### src/rtl/pred_ctx_pkg.sv
// Shared definitions for the predicate context sequencer.
// Holds the context word layout, the NOP word, routing select constants,
// FU predicate source codes and the sequencer state encoding.
package pred_ctx_pkg;

  localparam int unsigned CTX_W = 47;

  // Context word field positions (MSB:LSB)
  localparam int unsigned IN_SEL_MSB  = 46;
  localparam int unsigned IN_SEL_LSB  = 38;
  localparam int unsigned PUT_IN_MSB  = 37;
  localparam int unsigned PUT_IN_LSB  = 32;
  localparam int unsigned PUT_OUT_MSB = 31;
  localparam int unsigned PUT_OUT_LSB = 26;
  localparam int unsigned PRED_MSB    = 25;
  localparam int unsigned PRED_LSB    = 20;
  localparam int unsigned SEND_MSB    = 19;
  localparam int unsigned SEND_LSB    = 14;
  localparam int unsigned OUT_SEL_MSB = 13;
  localparam int unsigned OUT_SEL_LSB = 5;
  localparam int unsigned PE2FU_MSB   = 4;
  localparam int unsigned PE2FU_LSB   = 1;
  localparam int unsigned WB_BIT      = 0;

  typedef struct packed {
    logic [8:0] in_sel;
    logic [5:0] put_in;
    logic [5:0] put_out;
    logic [5:0] pred;
    logic [5:0] send;
    logic [8:0] out_sel;
    logic [3:0] pe2fu;
    logic       wb;
  } ctx_word_t;

  // The register file writes put_in on every negedge, so idle words target
  // the reserved scratch register instead of a live one.
  localparam logic [5:0] SCRATCH_IDX = 6'd63;

  localparam ctx_word_t NOP_WORD = '{
    in_sel:  '0,
    put_in:  SCRATCH_IDX,
    put_out: SCRATCH_IDX,
    pred:    '0,
    send:    '0,
    out_sel: '0,
    pe2fu:   '0,
    wb:      1'b0
  };

  // One-hot input / output mux selects
  localparam logic [8:0] SEL_EDGE9  = 9'b000001000;
  localparam logic [8:0] SEL_EDGE11 = 9'b000000100;
  localparam logic [8:0] SEL_EDGE12 = 9'b000000001;
  localparam logic [8:0] SEL_BUS    = 9'b000010000;

  // FU predicate source codes
  localparam logic [3:0] PE2FU_REG    = 4'b0000;
  localparam logic [3:0] PE2FU_EDGE9  = 4'b0100;
  localparam logic [3:0] PE2FU_EDGE11 = 4'b0011;
  localparam logic [3:0] PE2FU_EDGE12 = 4'b0001;
  localparam logic [3:0] PE2FU_BUS    = 4'b1000;

  typedef enum logic [1:0] {
    ST_IDLE = 2'd0,
    ST_RUN  = 2'd1,
    ST_DONE = 2'd2
  } seq_state_t;

  // Input-mux write and FU write-back aimed at the same register.
  function automatic logic is_conflict(input ctx_word_t w);
    return w.wb && (w.put_in == w.put_out) && (w.in_sel != '0);
  endfunction

endpackage

### src/rtl/pred_ctx_mem.sv
// Context memory: CTX_DEPTH x 47-bit register array.
// Ports: CLK; we/wr_addr/wr_data synchronous write port;
//        rd_addr/rd_data combinational read port.
module pred_ctx_mem
  import pred_ctx_pkg::*;
#(
  parameter int unsigned CTX_DEPTH = 16,
  parameter int unsigned CTX_AW    = 4
) (
  input  logic              CLK,
  input  logic              we,
  input  logic [CTX_AW-1:0] wr_addr,
  input  ctx_word_t         wr_data,
  input  logic [CTX_AW-1:0] rd_addr,
  output ctx_word_t         rd_data
);

  ctx_word_t mem [CTX_DEPTH];

  always_ff @(posedge CLK) begin
    if (we) begin
      mem[wr_addr] <= wr_data;
    end
  end

  assign rd_data = mem[rd_addr];

endmodule

### src/rtl/pred_ctx_seq.sv
// Per-PE predicate context sequencer. Stores a program of predicate-routing
// words and, on start, issues one word per cycle to the predicate register
// file control bus, optionally repeating the program loop_cnt extra times.
// Ports:
//   CLK, RST            clock, synchronous active-high reset
//   cfg_we/addr/data    context write port (ignored while busy)
//   ctx_last, loop_cnt  program length and extra passes, sampled at start
//   start, abort        begin issuing / stop immediately
//   busy, done          running / one-cycle completion pulse
//   conflict            issued word writes the same register from both paths
//   control_*           registered control word fields to the register file
module pred_ctx_seq
  import pred_ctx_pkg::*;
#(
  parameter int unsigned CTX_DEPTH = 16,
  parameter int unsigned CTX_AW    = 4,
  parameter int unsigned LOOP_W    = 8
) (
  input  logic              CLK,
  input  logic              RST,
  input  logic              cfg_we,
  input  logic [CTX_AW-1:0] cfg_addr,
  input  logic [CTX_W-1:0]  cfg_data,
  input  logic [CTX_AW-1:0] ctx_last,
  input  logic [LOOP_W-1:0] loop_cnt,
  input  logic              start,
  input  logic              abort,
  output logic              busy,
  output logic              done,
  output logic              conflict,
  output logic [8:0]        control_in_p,
  output logic [5:0]        control_put_in_p,
  output logic [5:0]        control_put_out_p,
  output logic              write_back_p,
  output logic [5:0]        control_pred,
  output logic [5:0]        control_send_p,
  output logic [8:0]        control_out_p,
  output logic [3:0]        control_pe2fu_p
);

  seq_state_t        state_q, state_d;
  logic [CTX_AW-1:0] pc_q, pc_d;
  logic [CTX_AW-1:0] last_q, last_d;
  logic [LOOP_W-1:0] iter_q, iter_d;
  logic [LOOP_W-1:0] loop_q, loop_d;
  ctx_word_t         word_q, word_d;
  logic              conflict_q;

  logic              mem_we;
  logic [CTX_AW-1:0] rd_addr;
  ctx_word_t         rd_data;

  assign mem_we  = cfg_we && !RST && (state_q != ST_RUN);
  assign rd_addr = (state_q == ST_RUN) ? pc_q : '0;

  pred_ctx_mem #(
    .CTX_DEPTH (CTX_DEPTH),
    .CTX_AW    (CTX_AW)
  ) u_mem (
    .CLK     (CLK),
    .we      (mem_we),
    .wr_addr (cfg_addr),
    .wr_data (cfg_data),
    .rd_addr (rd_addr),
    .rd_data (rd_data)
  );

  // State register and registered datapath
  always_ff @(posedge CLK) begin
    if (RST) begin
      state_q    <= ST_IDLE;
      pc_q       <= '0;
      iter_q     <= '0;
      last_q     <= '0;
      loop_q     <= '0;
      word_q     <= NOP_WORD;
      conflict_q <= 1'b0;
    end else begin
      state_q    <= state_d;
      pc_q       <= pc_d;
      iter_q     <= iter_d;
      last_q     <= last_d;
      loop_q     <= loop_d;
      word_q     <= word_d;
      conflict_q <= is_conflict(word_d);
    end
  end

  // Next-state logic. In RUN, pc_q==0 means the word just issued was
  // ctx[last]: pc wraps to 0 after issuing last, and stays 0 when last==0.
  always_comb begin
    state_d = state_q;
    if (abort) begin
      state_d = ST_IDLE;
    end else begin
      unique case (state_q)
        ST_IDLE: if (start) state_d = ST_RUN;
        ST_RUN:  if ((pc_q == '0) && (iter_q == loop_q)) state_d = ST_DONE;
        ST_DONE: state_d = ST_IDLE;
        default: state_d = ST_IDLE;
      endcase
    end
  end

  // Next issued word and counters
  always_comb begin
    word_d = NOP_WORD;
    pc_d   = pc_q;
    iter_d = iter_q;
    last_d = last_q;
    loop_d = loop_q;
    if (abort) begin
      pc_d = '0;
    end else begin
      unique case (state_q)
        ST_IDLE: begin
          pc_d = '0;
          if (start) begin
            last_d = ctx_last;
            loop_d = loop_cnt;
            iter_d = '0;
            word_d = rd_data;
            pc_d   = (ctx_last == '0) ? '0 : CTX_AW'(1);
          end
        end
        ST_RUN: begin
          if (pc_q == '0) begin
            if (iter_q == loop_q) begin
              pc_d = '0;
            end else begin
              word_d = rd_data;
              pc_d   = (last_q == '0) ? '0 : CTX_AW'(1);
              iter_d = iter_q + 1'b1;
            end
          end else begin
            word_d = rd_data;
            pc_d   = (pc_q == last_q) ? '0 : pc_q + 1'b1;
          end
        end
        default: begin
          pc_d = '0;
        end
      endcase
    end
  end

  // Outputs
  assign busy              = (state_q == ST_RUN);
  assign done              = (state_q == ST_DONE);
  assign conflict          = conflict_q;
  assign control_in_p      = word_q.in_sel;
  assign control_put_in_p  = word_q.put_in;
  assign control_put_out_p = word_q.put_out;
  assign write_back_p      = word_q.wb;
  assign control_pred      = word_q.pred;
  assign control_send_p    = word_q.send;
  assign control_out_p     = word_q.out_sel;
  assign control_pe2fu_p   = word_q.pe2fu;

endmodule
### config.mk
export PLATFORM = asap7
export DESIGN_NAME = pred_ctx_seq
export DESIGN_NICKNAME = d
export VERILOG_FILES = /design/src/rtl/pred_ctx_pkg.sv /design/src/rtl/pred_ctx_mem.sv /design/src/rtl/pred_ctx_seq.sv
export SDC_FILE = /design/constraint.sdc
export NUM_CORES = 1
export LEC_CHECK = 0
export ABC_AREA = 1
export ABC_CLOCK_PERIOD_IN_PS = 370
export BUFFER_PORTS_ARGS = -buffer_cell BUFx2_ASAP7_75t_R
export CAP_MARGIN = 20
export CORE_ASPECT_RATIO = 1.5
export CORE_MARGIN = 1
export CORE_UTILIZATION = 63
export CORNER = BC
export CTS_CLUSTER_SIZE = 28
export DETAILED_ROUTE_END_ITERATION = 6
export PLACE_DENSITY = 0.93
export SLEW_MARGIN = 20
export SYNTH_ARGS = -nofsm -noshare
export SYNTH_HDL_FRONTEND = slang
export SYNTH_HIERARCHICAL = 1
export SYNTH_MINIMUM_KEEP_SIZE = 0
export SYNTH_SLANG_ARGS = --single-unit
### constraint.sdc
# times in ps, capacitances in fF
create_clock -name CLK -period 370 [get_ports CLK]
set_input_delay 18.5 -clock CLK [delete_from_list [all_inputs] [get_ports CLK]]
set_output_delay 18.5 -clock CLK [all_outputs]
set_load 1 [all_outputs]
== After elaboration in Yosys (flattened, before gate mapping) ==
Memories as Yosys holds them, arrays and structs flattened.
Index checks and enable logic that the tools add are counted.

* Add/subtract/negate cells: 2
* Multiply operators: 0
* Div/mod/pow operators: 0
* Magnitude comparators: 0
* Equal/unequal tests: 10
* Shift-type cells: 0
* Muxes and demuxes: 22
* Bitwise operators: 1
* Reductions and logical operators: 16

{| class="wikitable"
|+ Operator list
! operator !! number
|-
| two-way mux 47 bit || 4
|-
| one-hot mux 47 bit (2 select lines) || 1
|-
| two-way mux 8 bit || 3
|-
| one-hot mux 8 bit (2 select lines) || 1
|-
| logical NOT 4 bit || 3
|-
| two-way mux 4 bit || 3
|-
| nonzero test 9 bit || 1
|-
| adder 8 x 1 -> 8 bit (second input constant) || 1
|-
| equality test 8 bit || 1
|-
| one-hot mux 4 bit (2 select lines) || 1
|-
| equality test 6 bit || 1
|-
| two-way mux 1 bit || 6
|-
| inequality test 2 x 1 -> 1 bit (second input constant) || 3
|-
| logical AND 1 bit || 5
|-
| AND reduction 5 bit || 1
|-
| adder 4 x 1 -> 4 bit (second input constant) || 1
|-
| equality test 4 bit || 1
|-
| two-way mux 2 bit || 2
|-
| inequality test 2 bit (second input constant) || 2
|-
| one-hot mux 2 bit (2 select lines) || 1
|-
| AND reduction 3 bit || 1
|-
| equality test 2 x 1 -> 1 bit (second input constant) || 1
|-
| equality test 2 bit (second input constant) || 1
|-
| logical NOT 2 bit || 1
|-
| 5 further kinds || 5
|}

* Register bits: 74
* Latch bits: 0
* Bits in writable memories: 752
* Bits in read-only memories: 0
* Input bits: 68
* Output and inout port bits: 50
* Word-level logic and storage cells: 66
* Memories kept: 1

{| class="wikitable"
|+ Memory list
! name !! words !! width !! read ports !! clocked after Yosys merged registers in !! write ports !! line !! text
|-
| u_mem.mem || 16 || 47 || 1 || 0 || 1 || pred_ctx_mem.sv:18 || <nowiki>ctx_word_t mem [CTX_DEPTH];</nowiki>
|}

== Depth between registers and ports, before layout ==
Gate-level depths: netlist of run 1.
An unclocked memory read counts as a cell.

* Depth after elaboration: 10
* Mapped depth: 20
* Mapped depth without buffers: 16

== Cells and area by module ==
The synthesis of run 1 kept the hierarchy.

{| class="wikitable"
|+ Modules (own cells, without submodules)
! module !! times used !! cells an instance !! area each (um^2) !! seq. area each (um^2)
|-
| pred_ctx_mem || 1 || 4152 || 540.451 || 219.283
|-
| pred_ctx_seq || 1 || 413 || 51.497 || 21.578
|}

== Least setup slack after synthesis of run 1 ==
OpenSTA, ideal clock, no wires.

* Path type: register to register
* From: register state_q[1]
* To: register conflict_q (netlist: conflict)
* Library setup time: 11.5 ps
* Arrival: 295.2 ps
* Data required time: 358.5 ps
* Path slack: 63.3 ps
* Stages on the path, launching flop included: 20
* Buffers on the path: 6
* Clock period less this slack: 306.7 ps
* Cell sequence: DFFHQNx1 > BUFx6f > BUFx2 > AND3x1 > BUFx6f > BUFx6f > BUFx12f > BUFx2 > NOR2x1 > OAI21x1 > NAND2x1 > NAND2x1 > INVx1 > OA21x2 > INVx1 > NAND2x1 > NAND2x1 > NOR2x1 > NAND3x1 > NOR3x1

{| class="wikitable"
|+ RTL lines
! item !! line !! text
|-
| start: declaration || pred_ctx_seq.sv:41 || <nowiki>seq_state_t state_q, state_d;</nowiki>
|-
| start signal: assignment || pred_ctx_seq.sv:79 || <nowiki>state_q <= state_d;</nowiki>
|-
| end signal: assignment || pred_ctx_seq.sv:85 || <nowiki>conflict_q <= is_conflict(word_d);</nowiki>
|-
| end: declaration || pred_ctx_seq.sv:47 || <nowiki>logic conflict_q;</nowiki>
|}

==> out/metrics.yaml, run 1 <==
status: "complete, no violations"
multi_input_comb_area_sq_um: 306
wl_mm: 12.2
cts_root_buffer: "BUFx8"
yosysTopAreaCellShare_pct: 40.7
crit_slowest_cell: "DFFHQNx1"
vias_per_cell: 7.85
synth_seq_cells: 826
m4_length_mm: 1.34
synth-simple-area-share_pct: 22.4
cp_cell_sequence: "INVx1 -> AND3x4 -> BUFx6f -> NAND2x1 -> AOI21x1 -> AOI21x1 -> NAND2x1 -> NAND2x1 -> AND3x1"
fmax_mhz: 2820
critPathTopFamily: "simple AND/OR/NAND/NOR gates"
netlist_instances: 4565
whs_path_depth: 6
path_clk_slew_ps: 20
syn_area_sq_um: 592
power_density_nw_per_um2: 14500
crit_fanout: 72
placed_area_sq_um: 590
io_pins: 118
port_buffers: 117
hold_path_end: "loop_q[0]$_SDFFE_PP0P_"
die_w_um: 27.0
yosys.area.top_type: "DFFHQNx1"
grt-ovfl-total: 0
ys_types: 39
maxCapViolCount: 0
finalCritPeriodShare_pct: 95.9
gp_congestion: 0.570
grt_setup_unrepaired: "false"
reg2reg_from: "state_q[0]$_SDFFE_PP0P_"
holdCritStartpoint: "loop_cnt[0]"
synthAdderAreaFrac_pct: 0
initial_utilization_pct: 63.7
synth_area_per_cell_sq_um: 0.130
r2r_slack_ps: 15
min_period_ps: 355
final_max_slew_viol_count: 0
seq_area_frac_synth_pct: 40.7
fillers: 4206
grt_max_degree: 95
final_layout_size_suffix_gt1_share_pct: 27.7
crit_required_ps: 432
path_class: "reg -> reg"
slew_headroom_pct: 5.94
insertion_delay_ps: 77
wire_per_inst_um: 2.43
fp-row-count: 138
seqCellArea_sq_um: 241
synth_nets: 4633
die-area_sq_um: 1070
synth_area_leaders: "DFFHQNx1 (41%), NAND2x1 (15%), OA21x2 (11%)"
syn2layout_area_growth_pct: 5.70
yosysWarnings: 33
cts-htree-levels: 2
core_sq_um: 930
grt_pass1_vias: 36423
cts_sinks: 826
dpl.hpwl_mm: 7.48
dr_wl_m3_mm: 6.60
cp.arrival_ps: 417
drt_iter0_drc: 633
clock_path_buffers: 3
vias: 39494
fin_nets: 4796
cpMostUsedCell: "NAND2x1"
die_y_um: 39.5
grt_use_total_pct: 13.6
reg2reg_depth: 9
synthXorXnorAreaFrac_pct: 0.579
worstMarginPinSlew_ps: 301
synth_comb_area_leader: "compound AO/OA/AOI/OAI gates"
fin_skew_ps: 9.14
cp-end-kind: "register"
grt_first_pass_wirelength_mm: 19.1
diodes: 0
power.leakage_nw: 413
cts_tree: "built"
r2r-end: "control_out_p[5]$_SDFF_PP0_"
tns_ps: 0
first_pass_iters: 4
max_stage_delay_ps: 48
cp-start-kind: "register"
setup_viol: 0
m2_length_mm: 4.05
min_path_type: "in -> reg"
ir_drop_mv: 5.65
synth-compound-area-share_pct: 28.6
finalHoldViolations: 0
cts_setup_buffers: 0
drc: 0
crit_buf_inv: 2
stdcell_area_sq_um: 626
numCtsBuffers: 39
ant_nets: 0
cell usage after synthesis:
cell      number
AND3x1        66
BUFx2        205
NAND2x1     1028
NAND3x2        1
NAND2x2       17
AO32x1         1
INVx1        256
XNOR2x1        2
INVx3          1
INVx2          8
INVx5          1
BUFx5          6
BUFx6f        37
AND3x4         5
BUFx12f        4
XOR2x1         2
OA211x2        5
NAND3x1        1
OA21x2       637
BUFx4          1
NOR2x1       315
OAI21x1      184
XNOR2x2        9
AOI21x1      527
BUFx4f        25
AO21x1       230
AND2x2        26
NOR3x1         4
OR4x1          1
AND3x2         1
DFFHQNx1     826
OAI22x1        1
OR2x2          9
AND2x4         1
AND4x1         1
NOR2x2         8
BUFx3        104
AOI211x1       1
XOR2x2         8
placed cells by master (no fill, tap or decap), types with 5 or more instances in the layout:
master / synthesis / final
OA211x2: 5 / 5
NAND2x2: 17 / 21
AND2x2: 26 / 26
BUFx2: 205 / 387
OA21x2: 637 / 637
OAI21x1: 184 / 184
AOI21x1: 527 / 527
BUFx8: 0 / 5
BUFx24: 0 / 5
NAND2x1: 1028 / 1024
INVx5: 1 / 5
INVx2: 8 / 8
DFFHQNx1: 826 / 826
INVx1: 256 / 255
XNOR2x2: 9 / 9
BUFx6f: 37 / 53
OR2x2: 9 / 9
NOR2x1: 315 / 315
AND3x1: 66 / 62
NOR2x2: 8 / 8
XOR2x2: 8 / 8
BUFx16f: 0 / 34
BUFx4f: 25 / 8
BUFx12: 0 / 7
AND3x4: 5 / 8
AO21x1: 230 / 230
BUFx3: 104 / 65
area by class of cell:
cell class | instances | share of cell area [%]
Multi-Input combinational cell | 3091 | 48.8
Sequential cell | 826 | 38.5
Timing Repair Buffer | 504 | 6.82
Clock buffer | 60 | 2.48
Inverter | 266 | 1.91
Tap cell | 276 | 1.29
Clock inverter | 8 | 0.163
where the power goes:
group	switching, mW	internal (mW)
logic	0.835	1.09
registers	0.460	4.34
clock network	1.18	1.19
total	2.47	6.62
worst max-delay path by stage:
| stage | endpoint | cells past startpoint | slack (ps) | start |
|---|---|---|---|---|
| 6_report | control_out_p[5]$_SDFF_PP0_ | 9 | 15 | state_q[0]$_SDFFE_PP0P_ |
| 5_1_grt | conflict$_SDFF_PP0_ | 13 | 20 | state_q[0]$_SDFFE_PP0P_ |
| 4_1_cts | control_out_p[8]$_SDFF_PP0_ | 11 | 46 | state_q[0]$_SDFFE_PP0P_ |
| 3_5_place_dp | conflict$_SDFF_PP0_ | 16 | 44 | state_q[0]$_SDFFE_PP0P_ |
| 3_3_place_gp | conflict$_SDFF_PP0_ | 16 | 48 | state_q[0]$_SDFFE_PP0P_ |
| 2_1_floorplan | conflict$_SDFF_PP0_ | 19 | 63 | state_q[1]$_SDFFE_PP0P_ |
what timing repair did:
| action | 4_1_cts | 5_1_grt |
|---|---|---|
| gates resized for setup | 0 | 0 |
| endpoints found under the hold margin | 786 | 0 |
| hold buffers | 266 | 0 |
metal layers:
layer  up-vias  GRT usage, %  share of wire [%]
M7           -             0              0.025
M6           2             0                  0
M5           2          1.98                2.0
M4         190          1.91                 11
M3        2438          31.0                 54
M2       21796          30.5                 33
M1       15066             -                  -
cells by family (layout without fill, tap and decap cells):
logic type      count (synthesis)  after routing
buf+inv                       648            838
xor+xnor                       21             21
flops                         826            826
simple gates                 1484           1484
compound gates               1586           1586
worst reg2reg max path, delay by kind of cell (launching register included):
| family | cells | stage delay, ps |
|---|---|---|
| flops | 1 | 48 |
| simple gates | 5 | 210 |
| compound gates | 2 | 31 |
| buf+inv | 2 | 56 |
metrics by stage:
| stage | hold WS [ps] | setup WS (ps) | power (mW) | utilization, % | cells |
|---|---|---|---|---|---|
| floorplan | 24.1 | 63.3 | 6.55 | - | 4565 |
| global placement | 41.9 | 47.6 | 6.69 | 63.4 | 4697 |
| detailed placement | 41.9 | 44.5 | 6.72 | 63.4 | 4697 |
| CTS | 0.114 | 46.0 | 9.07 | 67.3 | 5031 |
| global route | 1.06 | 19.9 | 9.27 | 67.3 | 5031 |
| finish | 4.88 | 15.0 | 9.09 | 67.3 | 5031 |
flip-flops by register name, indices dropped and copies added, names as in the netlist:
signal             cells
control_send_p         6
last_q                 4
control_put_in_p       6
write_back_p           1
control_out_p          9
conflict               1
control_pe2fu_p        4
control_put_out_p      6
control_in_p           9
control_pred           6
state_q                2
loop_q                 8
pc_q                   4
u_mem/mem            752
iter_q                 8
(Power assumes the default switching activity.)
==> run 2, diff against run 1 <==
--- a/config.mk
+++ b/config.mk
@@ -11,14 +11,12 @@
 export CAP_MARGIN = 20
 export CORE_ASPECT_RATIO = 1.5
 export CORE_MARGIN = 1
-export CORE_UTILIZATION = 63
+export CORE_UTILIZATION = 45
 export CORNER = BC
 export CTS_CLUSTER_SIZE = 28
 export DETAILED_ROUTE_END_ITERATION = 6
-export PLACE_DENSITY = 0.93
+export PLACE_DENSITY = 0.73
 export SLEW_MARGIN = 20
 export SYNTH_ARGS = -nofsm -noshare
 export SYNTH_HDL_FRONTEND = slang
-export SYNTH_HIERARCHICAL = 1
-export SYNTH_MINIMUM_KEEP_SIZE = 0
 export SYNTH_SLANG_ARGS = --single-unit
==> run 2 against run 1 <==
Compared with the run above: register-to-register slack lost 13 ps; largest cell class unchanged; critical path depth is the same; sequential share of layout area shrank 0.13 points; via count grew 0.70%; highest routed layer is now M5; maximum frequency shrank 3.6%; sequential cell count is the same; worst setup slack lost 13 ps.
==> out/metrics.yaml, run 2 <==
status: "complete, no violations"
grt_use_total_pct: 10.9  # -2.7 points
wl_mm: 13.3  # +8.5%
fin_cells: 5280  # +4.9%
dpl.hpwl_mm: 8.29  # +11%
diodes: 0  # unchanged
syn2layout_area_growth_pct: 8.65
synth_seq_cells: 826  # unchanged
tns_ps: 0  # unchanged
grt_setup_unrepaired: "false"
netlist_instances: 4667  # +2.2%
cts-htree-levels: 2  # unchanged
slew_headroom_pct: 41.7  # +36 points
seq_area_frac_synth_pct: 41.7  # +0.99 points
maxCapViolCount: 0  # unchanged
drc: 0  # unchanged
fin_util_pct: 49.1  # -18 points
m4_length_mm: 1.11  # -18%
path_class: "reg -> reg"
m2_length_mm: 5.00  # +23%
worstMarginPinSlew_ps: 187  # -114 ps
clock_path_buffers: 3  # unchanged
grt_first_pass_wirelength_mm: 19.9  # +4.3%
synth_most_common_cell: "DFFHQNx1"
synth_area_per_cell_sq_um: 0.124  # -4.5%
vias: 39771  # +0.70%
vias_per_cell: 7.53  # -4.0%
grt-ovfl-total: 0  # unchanged
max_stage_delay_ps: 46  # -2 ps
startpoint: "state_q[0]$_SDFFE_PP0P_"
fin_skew_ps: 10.2  # +1.05 ps
final_max_slew_viol_count: 0  # unchanged
async_reset_ff_share_pct: 0  # unchanged
ys_types: 32  # -18%
ant_nets: 0  # unchanged
first_pass_iters: 5  # +1
cts_root_buffer: "BUFx16f"
layout_commonest_cell: "DFFHQNx1"
io_pins: 118  # unchanged
dp_slack_ps: 28.8  # -15.7 ps
largest_reg_flops: 752  # unchanged
setup_ws_ps: 1.57  # -13.4 ps
numCtsBuffers: 40  # +2.6%
path_clk_slew_ps: 19  # about the same
drt_iter0_drc: 676  # +6.8%
cts_tree: "built"
yosys.area.top_type: "DFFHQNx1"
grt_max_degree: 61  # -36%
yosysTopAreaCellShare_pct: 41.7  # +0.99 points
finalHoldViolations: 0  # unchanged
holdCritStartpoint: "cfg_data[6]"
power_mw: 9.59  # +5.5%
port_buffers: 117  # unchanged
setup_viol: 0  # unchanged
synth_area_leaders: "DFFHQNx1 (42%), AO21x1 (12%), NAND2x1 (11%)"
dr_wl_m3_mm: 6.95  # +5.2%
placed_cells_incl_taps: 4945  # +5.3%
largest_register: "u_mem.mem"
cp.arrival_ps: 428  # +11 ps
ir_drop_mv: 5.96  # +5.5%
insertion_delay_ps: 73  # -4 ps
final_layout_size_suffix_gt1_share_pct: 24.4  # -3.3 points
crit_fanout: 56  # -22%
core_sq_um: 1280  # +37%
yosysWarnings: 1  # -97%
die-area_sq_um: 1430  # +34%
crit_required_ps: 430  # -3 ps
fmax_mhz: 2710  # -3.6%
crit_slowest_cell: "DFFHQNx1"
cp-end-kind: "register"
die_y_um: 45.9  # +16%
finalCritPeriodShare_pct: 99.6  # +3.6 points
grt_pass1_vias: 35650  # -2.1%
netlist_top_cells_count: "DFFHQNx1 (826), AO21x1 (789), NAND2x1 (727)"
initial_utilization_pct: 45.2  # -18 points
cp_cell_sequence: "INVx3 -> NAND2x2 -> NOR2x2 -> BUFx6f -> BUFx6f -> AO21x1 -> AOI21x1 -> OA21x2 -> OA21x2"
fp-row-count: 162  # +17%
min_path_type: "in -> reg"
synth_nets: 4735  # +2.2%
cts_sinks: 826  # unchanged
cts_setup_buffers: 0  # unchanged
min_period_ps: 368  # +13.4 ps
power_density_nw_per_um2: 15300  # +5.1%
wire_per_inst_um: 2.51  # +3.4%
cp-start-kind: "register"
power.leakage_nw: 408  # -1.2%
layout_common_cells: "DFFHQNx1 (825), AO21x1 (789), NAND2x1 (710)"
syn_area_sq_um: 578  # -2.4%
die_w_um: 31.3  # +16%
yosys_most_used_dff: "DFFHQNx1"
fin_nets: 4911  # +2.4%
gp_congestion: 0.572  # +0.21%
reg2reg_from: "state_q[0]$_SDFFE_PP0P_"
## run 2: path summary, 6_finish.rpt
kind,slack (ps),cells past startpoint,end
max,2,9,control_out_p[4]$_SDFF_PP0_
min,10,6,u_mem.mem[5][6]$_DFFE_PP_
max reg2reg,2,9,control_out_p[4]$_SDFF_PP0_
min reg2reg,45,2,u_mem.mem[6][1]$_DFFE_PP_
## run 2: cell type report
| class | instances | area, sq um |
|---|---|---|
| Clock inverter | 7 | 0.714 |
| Multi-Input combinational cell | 3024 | 290 |
| Fill cell | 6398 | 650 |
| Clock buffer | 66 | 22.1 |
| Sequential cell | 826 | 241 |
| Tap cell | 406 | 11.8 |
| Inverter | 437 | 19.2 |
| Timing Repair Buffer | 514 | 42.9 |
## run 2: kinds of logic after synthesis
| group | count (synthesis) | synth area share, % |
|---|---|---|
| xor+xnor | 21 | 0.583 |
| compound gates | 1692 | 28.9 |
| flops | 826 | 41.7 |
| buf+inv | 817 | 8.34 |
| simple gates | 1311 | 20.5 |
## run 2: critical path, delay by kind of cell, from the launching register on
kind	cells	cell delay (ps)
compound gates	4	76
buf+inv	3	86
flops	1	46
simple gates	2	79
## run 2: timing repair
action                                 CTS  global route
hold buffers                           261             0
endpoints found under the hold margin  571             0
gates resized for setup                  0             0
## run 2: where the power goes
group | leakage, nW | switching [mW] | total (mW) | internal (mW)
Clock | 23.0 | 1.22 | 2.99 | 1.78
Sequential | 122 | 0.365 | 4.72 | 4.36
Combinational | 263 | 0.828 | 1.87 | 1.05
## run 2: metal layers
metal | track usage (%) | vias to the layer above | share of wire (%)
M7 | 0 | - | 0
M6 | 0 | 0 | 0
M5 | 1.54 | 0 | 1.7
M4 | 1.17 | 149 | 8.3
M3 | 24.4 | 2048 | 52
M2 | 25.5 | 22216 | 38
M1 | - | 15358 | -
## run 2: stage by stage
step | hold slack (ps) | instance area [sq um]
finish | 9.62 | 628
global route | 2.88 | 628
CTS | 0.546 | 628
detailed placement | 36.2 | 586
global placement | 36.2 | 586
floorplan | 21.1 | 578
==> run 3, diff against run 2 <==
--- a/config.mk
+++ b/config.mk
@@ -11,11 +11,12 @@
 export CAP_MARGIN = 20
 export CORE_ASPECT_RATIO = 1.5
 export CORE_MARGIN = 1
-export CORE_UTILIZATION = 45
+export CORE_UTILIZATION = 63
 export CORNER = BC
 export CTS_CLUSTER_SIZE = 28
 export DETAILED_ROUTE_END_ITERATION = 6
-export PLACE_DENSITY = 0.73
+export PLACE_DENSITY = 0.93
+export RECOVER_POWER = 100
 export SLEW_MARGIN = 20
 export SYNTH_ARGS = -nofsm -noshare
 export SYNTH_HDL_FRONTEND = slang
==> run 3 against run 2 <==
Compared with the run above: clock-buffer cell count fell by 1; final area fell by 2.0%; critical path type unchanged; global-route usage rose by 3.2 points; routed wire length fell by 6.4%; combinational power barely moved; non-clock buffer count fell by 11; sequential power barely moved; final cell count fell by 2.7%; first-iteration DRC count rose by 25%; largest cell class unchanged; hold slack got worse by 5.2 ps; clock skew fell by 1.0 ps.
==> out/metrics.yaml, run 3 (synthesis gave the netlist of run 2 again) <==
status: "complete, no violations"
io_pins: 118  # unchanged
largest_reg_flops: 752  # unchanged
tns_ps: 0  # unchanged
pwr-share-seq_pct: 52.1  # +2.9 points
p_int_mw: 6.69  # -6.8%
ir_drop_mv: 5.58  # -6.4%
min_period_ps: 362  # -6.78 ps
layout_common_cells: "DFFHQNx1 (826), AO21x1 (789), NAND2x1 (714)"
hold_path_end: "u_mem.mem[1][5]$_DFFE_PP_"
vias_per_cell: 7.80  # +3.6%
reg2reg_depth: 11  # +2
initial_utilization_pct: 63.3  # +18 points
drc: 0  # unchanged
setup_ws_ps: 8.35  # +6.78 ps
grt_use_total_pct: 14.2  # +3.2 points
clock_path_buffers: 3  # unchanged
cts_sinks: 826  # unchanged
cts-htree-levels: 2  # unchanged
die-area_sq_um: 1040  # -27%
placed_cells_incl_taps: 4797  # -3.0%
power_density_nw_per_um2: 14700  # -3.4%
syn2layout_area_growth_pct: 6.51
power.leakage_nw: 393  # -3.5%
fillers: 4243  # -34%
wl_mm: 12.4  # -6.4%
dpl.hpwl_mm: 7.73  # -6.8%
fp-row-count: 137  # -15%
diodes: 0  # unchanged
p_sw_share_pct: 26.3  # +1.2 points
die_y_um: 39.1  # -15%
fin_nets: 4899  # -0.24%
multi_input_comb_area_sq_um: 290  # -0.10%
setup_viol: 0  # unchanged
holdCritStartpoint: "cfg_data[5]"
path_class: "reg -> reg"
fin_skew_ps: 9.15  # -1.04 ps
grt-ovfl-total: 0  # unchanged
maxCapViolCount: 0  # unchanged
cp-start-kind: "register"
grt_setup_unrepaired: "false"
final_layout_size_suffix_gt1_share_pct: 24.1  # -0.33 points
final_max_slew_viol_count: 0  # unchanged
finalHoldViolations: 0  # unchanged
grt_max_degree: 61  # unchanged
ant_nets: 0  # unchanged
r2r_slack_ps: 8  # +7 ps
path_clk_slew_ps: 18  # about the same
layout_commonest_cell: "DFFHQNx1"
finalCritPeriodShare_pct: 97.7  # -1.8 points
grt_first_pass_wirelength_mm: 19.3  # -3.2%
port_buffers: 117  # unchanged
ctsHoldBuffers: 267  # +2.3%
cts_tree: "built"
p_switching_mw: 2.39  # -0.93%
die_w_um: 26.7  # -14%
drt_iter0_drc: 846  # +25%
pwr-share-clk_pct: 27.2  # -4.0 points
crit_fanout: 35  # -38%
wire_per_inst_um: 2.42  # -3.8%
insertion_delay_ps: 78  # +5 ps
fmax_mhz: 2770  # +1.9%
seqCellArea_sq_um: 241  # about the same
gp_congestion: 0.571  # about the same
cts_setup_buffers: 0  # unchanged
power_mw: 9.08  # -5.3%
core_sq_um: 913  # -29%
cp-end-kind: "register"
fin_cells: 5135  # -2.7%
r2r-end: "control_out_p[3]$_SDFF_PP0_"
reg2reg_from: "state_q[1]$_SDFFE_PP0P_"
cts_root_buffer: "BUFx8"
grt_pass1_vias: 37082  # +4.0%
vias: 40064  # +0.74%
p_comb_share_pct: 20.7  # +1.2 points
slew_headroom_pct: 28.6  # -13 points
worstMarginPinSlew_ps: 229  # +42.0 ps
min_path_type: "in -> reg"
dp_slack_ps: 18.2  # -10.6 ps
cts_resized: 0  # unchanged
crit_required_ps: 434  # +5 ps
cp.arrival_ps: 426  # -2 ps
numCtsBuffers: 39  # -2.5%
first_pass_iters: 6  # +1
fin_util_pct: 67.4  # +18 points
whs_path_depth: 6  # unchanged
largest_register: "u_mem.mem"
run 3: critical path, cell delays in order (launching register included):
cell and delay (ps):
DFFHQNx1 63, INVx1 13, NOR2x1 40, NAND2x2 37, BUFx6f 30, BUFx6f 23
BUFx4f 27, AO21x1 28, AO21x1 18, AOI21x1 9, OA21x2 19, OA21x2 16
run 3: metal layers:
layer,GRT usage [%],wire length (um)
M4,1.88,1470
M3,32.4,6680
M7,0,0
M2,31.6,4000
M5,2.42,283
M6,0,0
run 3: power by group through the flow:
stage          registers [mW]  logic [mW]  clock network (mW)
6_report                 4.73        1.88                2.47
5_1_grt                  4.75        1.96                2.54
4_1_cts                  4.73        1.87                2.46
3_5_place_dp             4.84        1.77                   0
3_3_place_gp             4.83        1.74                   0
2_1_floorplan            4.80        1.62                   0
run 3: cell type report:
type / instances / area share (%)
clock buffers: 65 / 2.75
clock inverters: 6 / 0.133
inverters: 437 / 3.12
multi-input cells: 3024 / 47.1
flip-flops and latches: 826 / 39.1
well taps: 274 / 1.30
repair buffers: 503 / 6.47
run 3: worst max path at each step:
stage | start | end | slack (ps) | cells after the start
5_1_grt | state_q[1]$_SDFFE_PP0P_ | conflict$_SDFF_PP0_ | 2 | 14
4_1_cts | state_q[1]$_SDFFE_PP0P_ | conflict$_SDFF_PP0_ | 22 | 14
3_3_place_gp | state_q[1]$_SDFFE_PP0P_ | conflict$_SDFF_PP0_ | 24 | 14
2_1_floorplan | state_q[0]$_SDFFE_PP0P_ | conflict$_SDFF_PP0_ | 101 | 16
6_report | state_q[1]$_SDFFE_PP0P_ | control_out_p[3]$_SDFF_PP0_ | 8 | 11
3_5_place_dp | state_q[1]$_SDFFE_PP0P_ | conflict$_SDFF_PP0_ | 18 | 14
run 3: stage by stage:
stage          cell area [sq um]  hold slack (ps)
3_3_place_gp                 581             37.4
4_1_cts                      618           0.0311
5_1_grt                      616            0.632
2_1_floorplan                578             21.1
3_5_place_dp                 581             37.3
6_report                     616             4.42
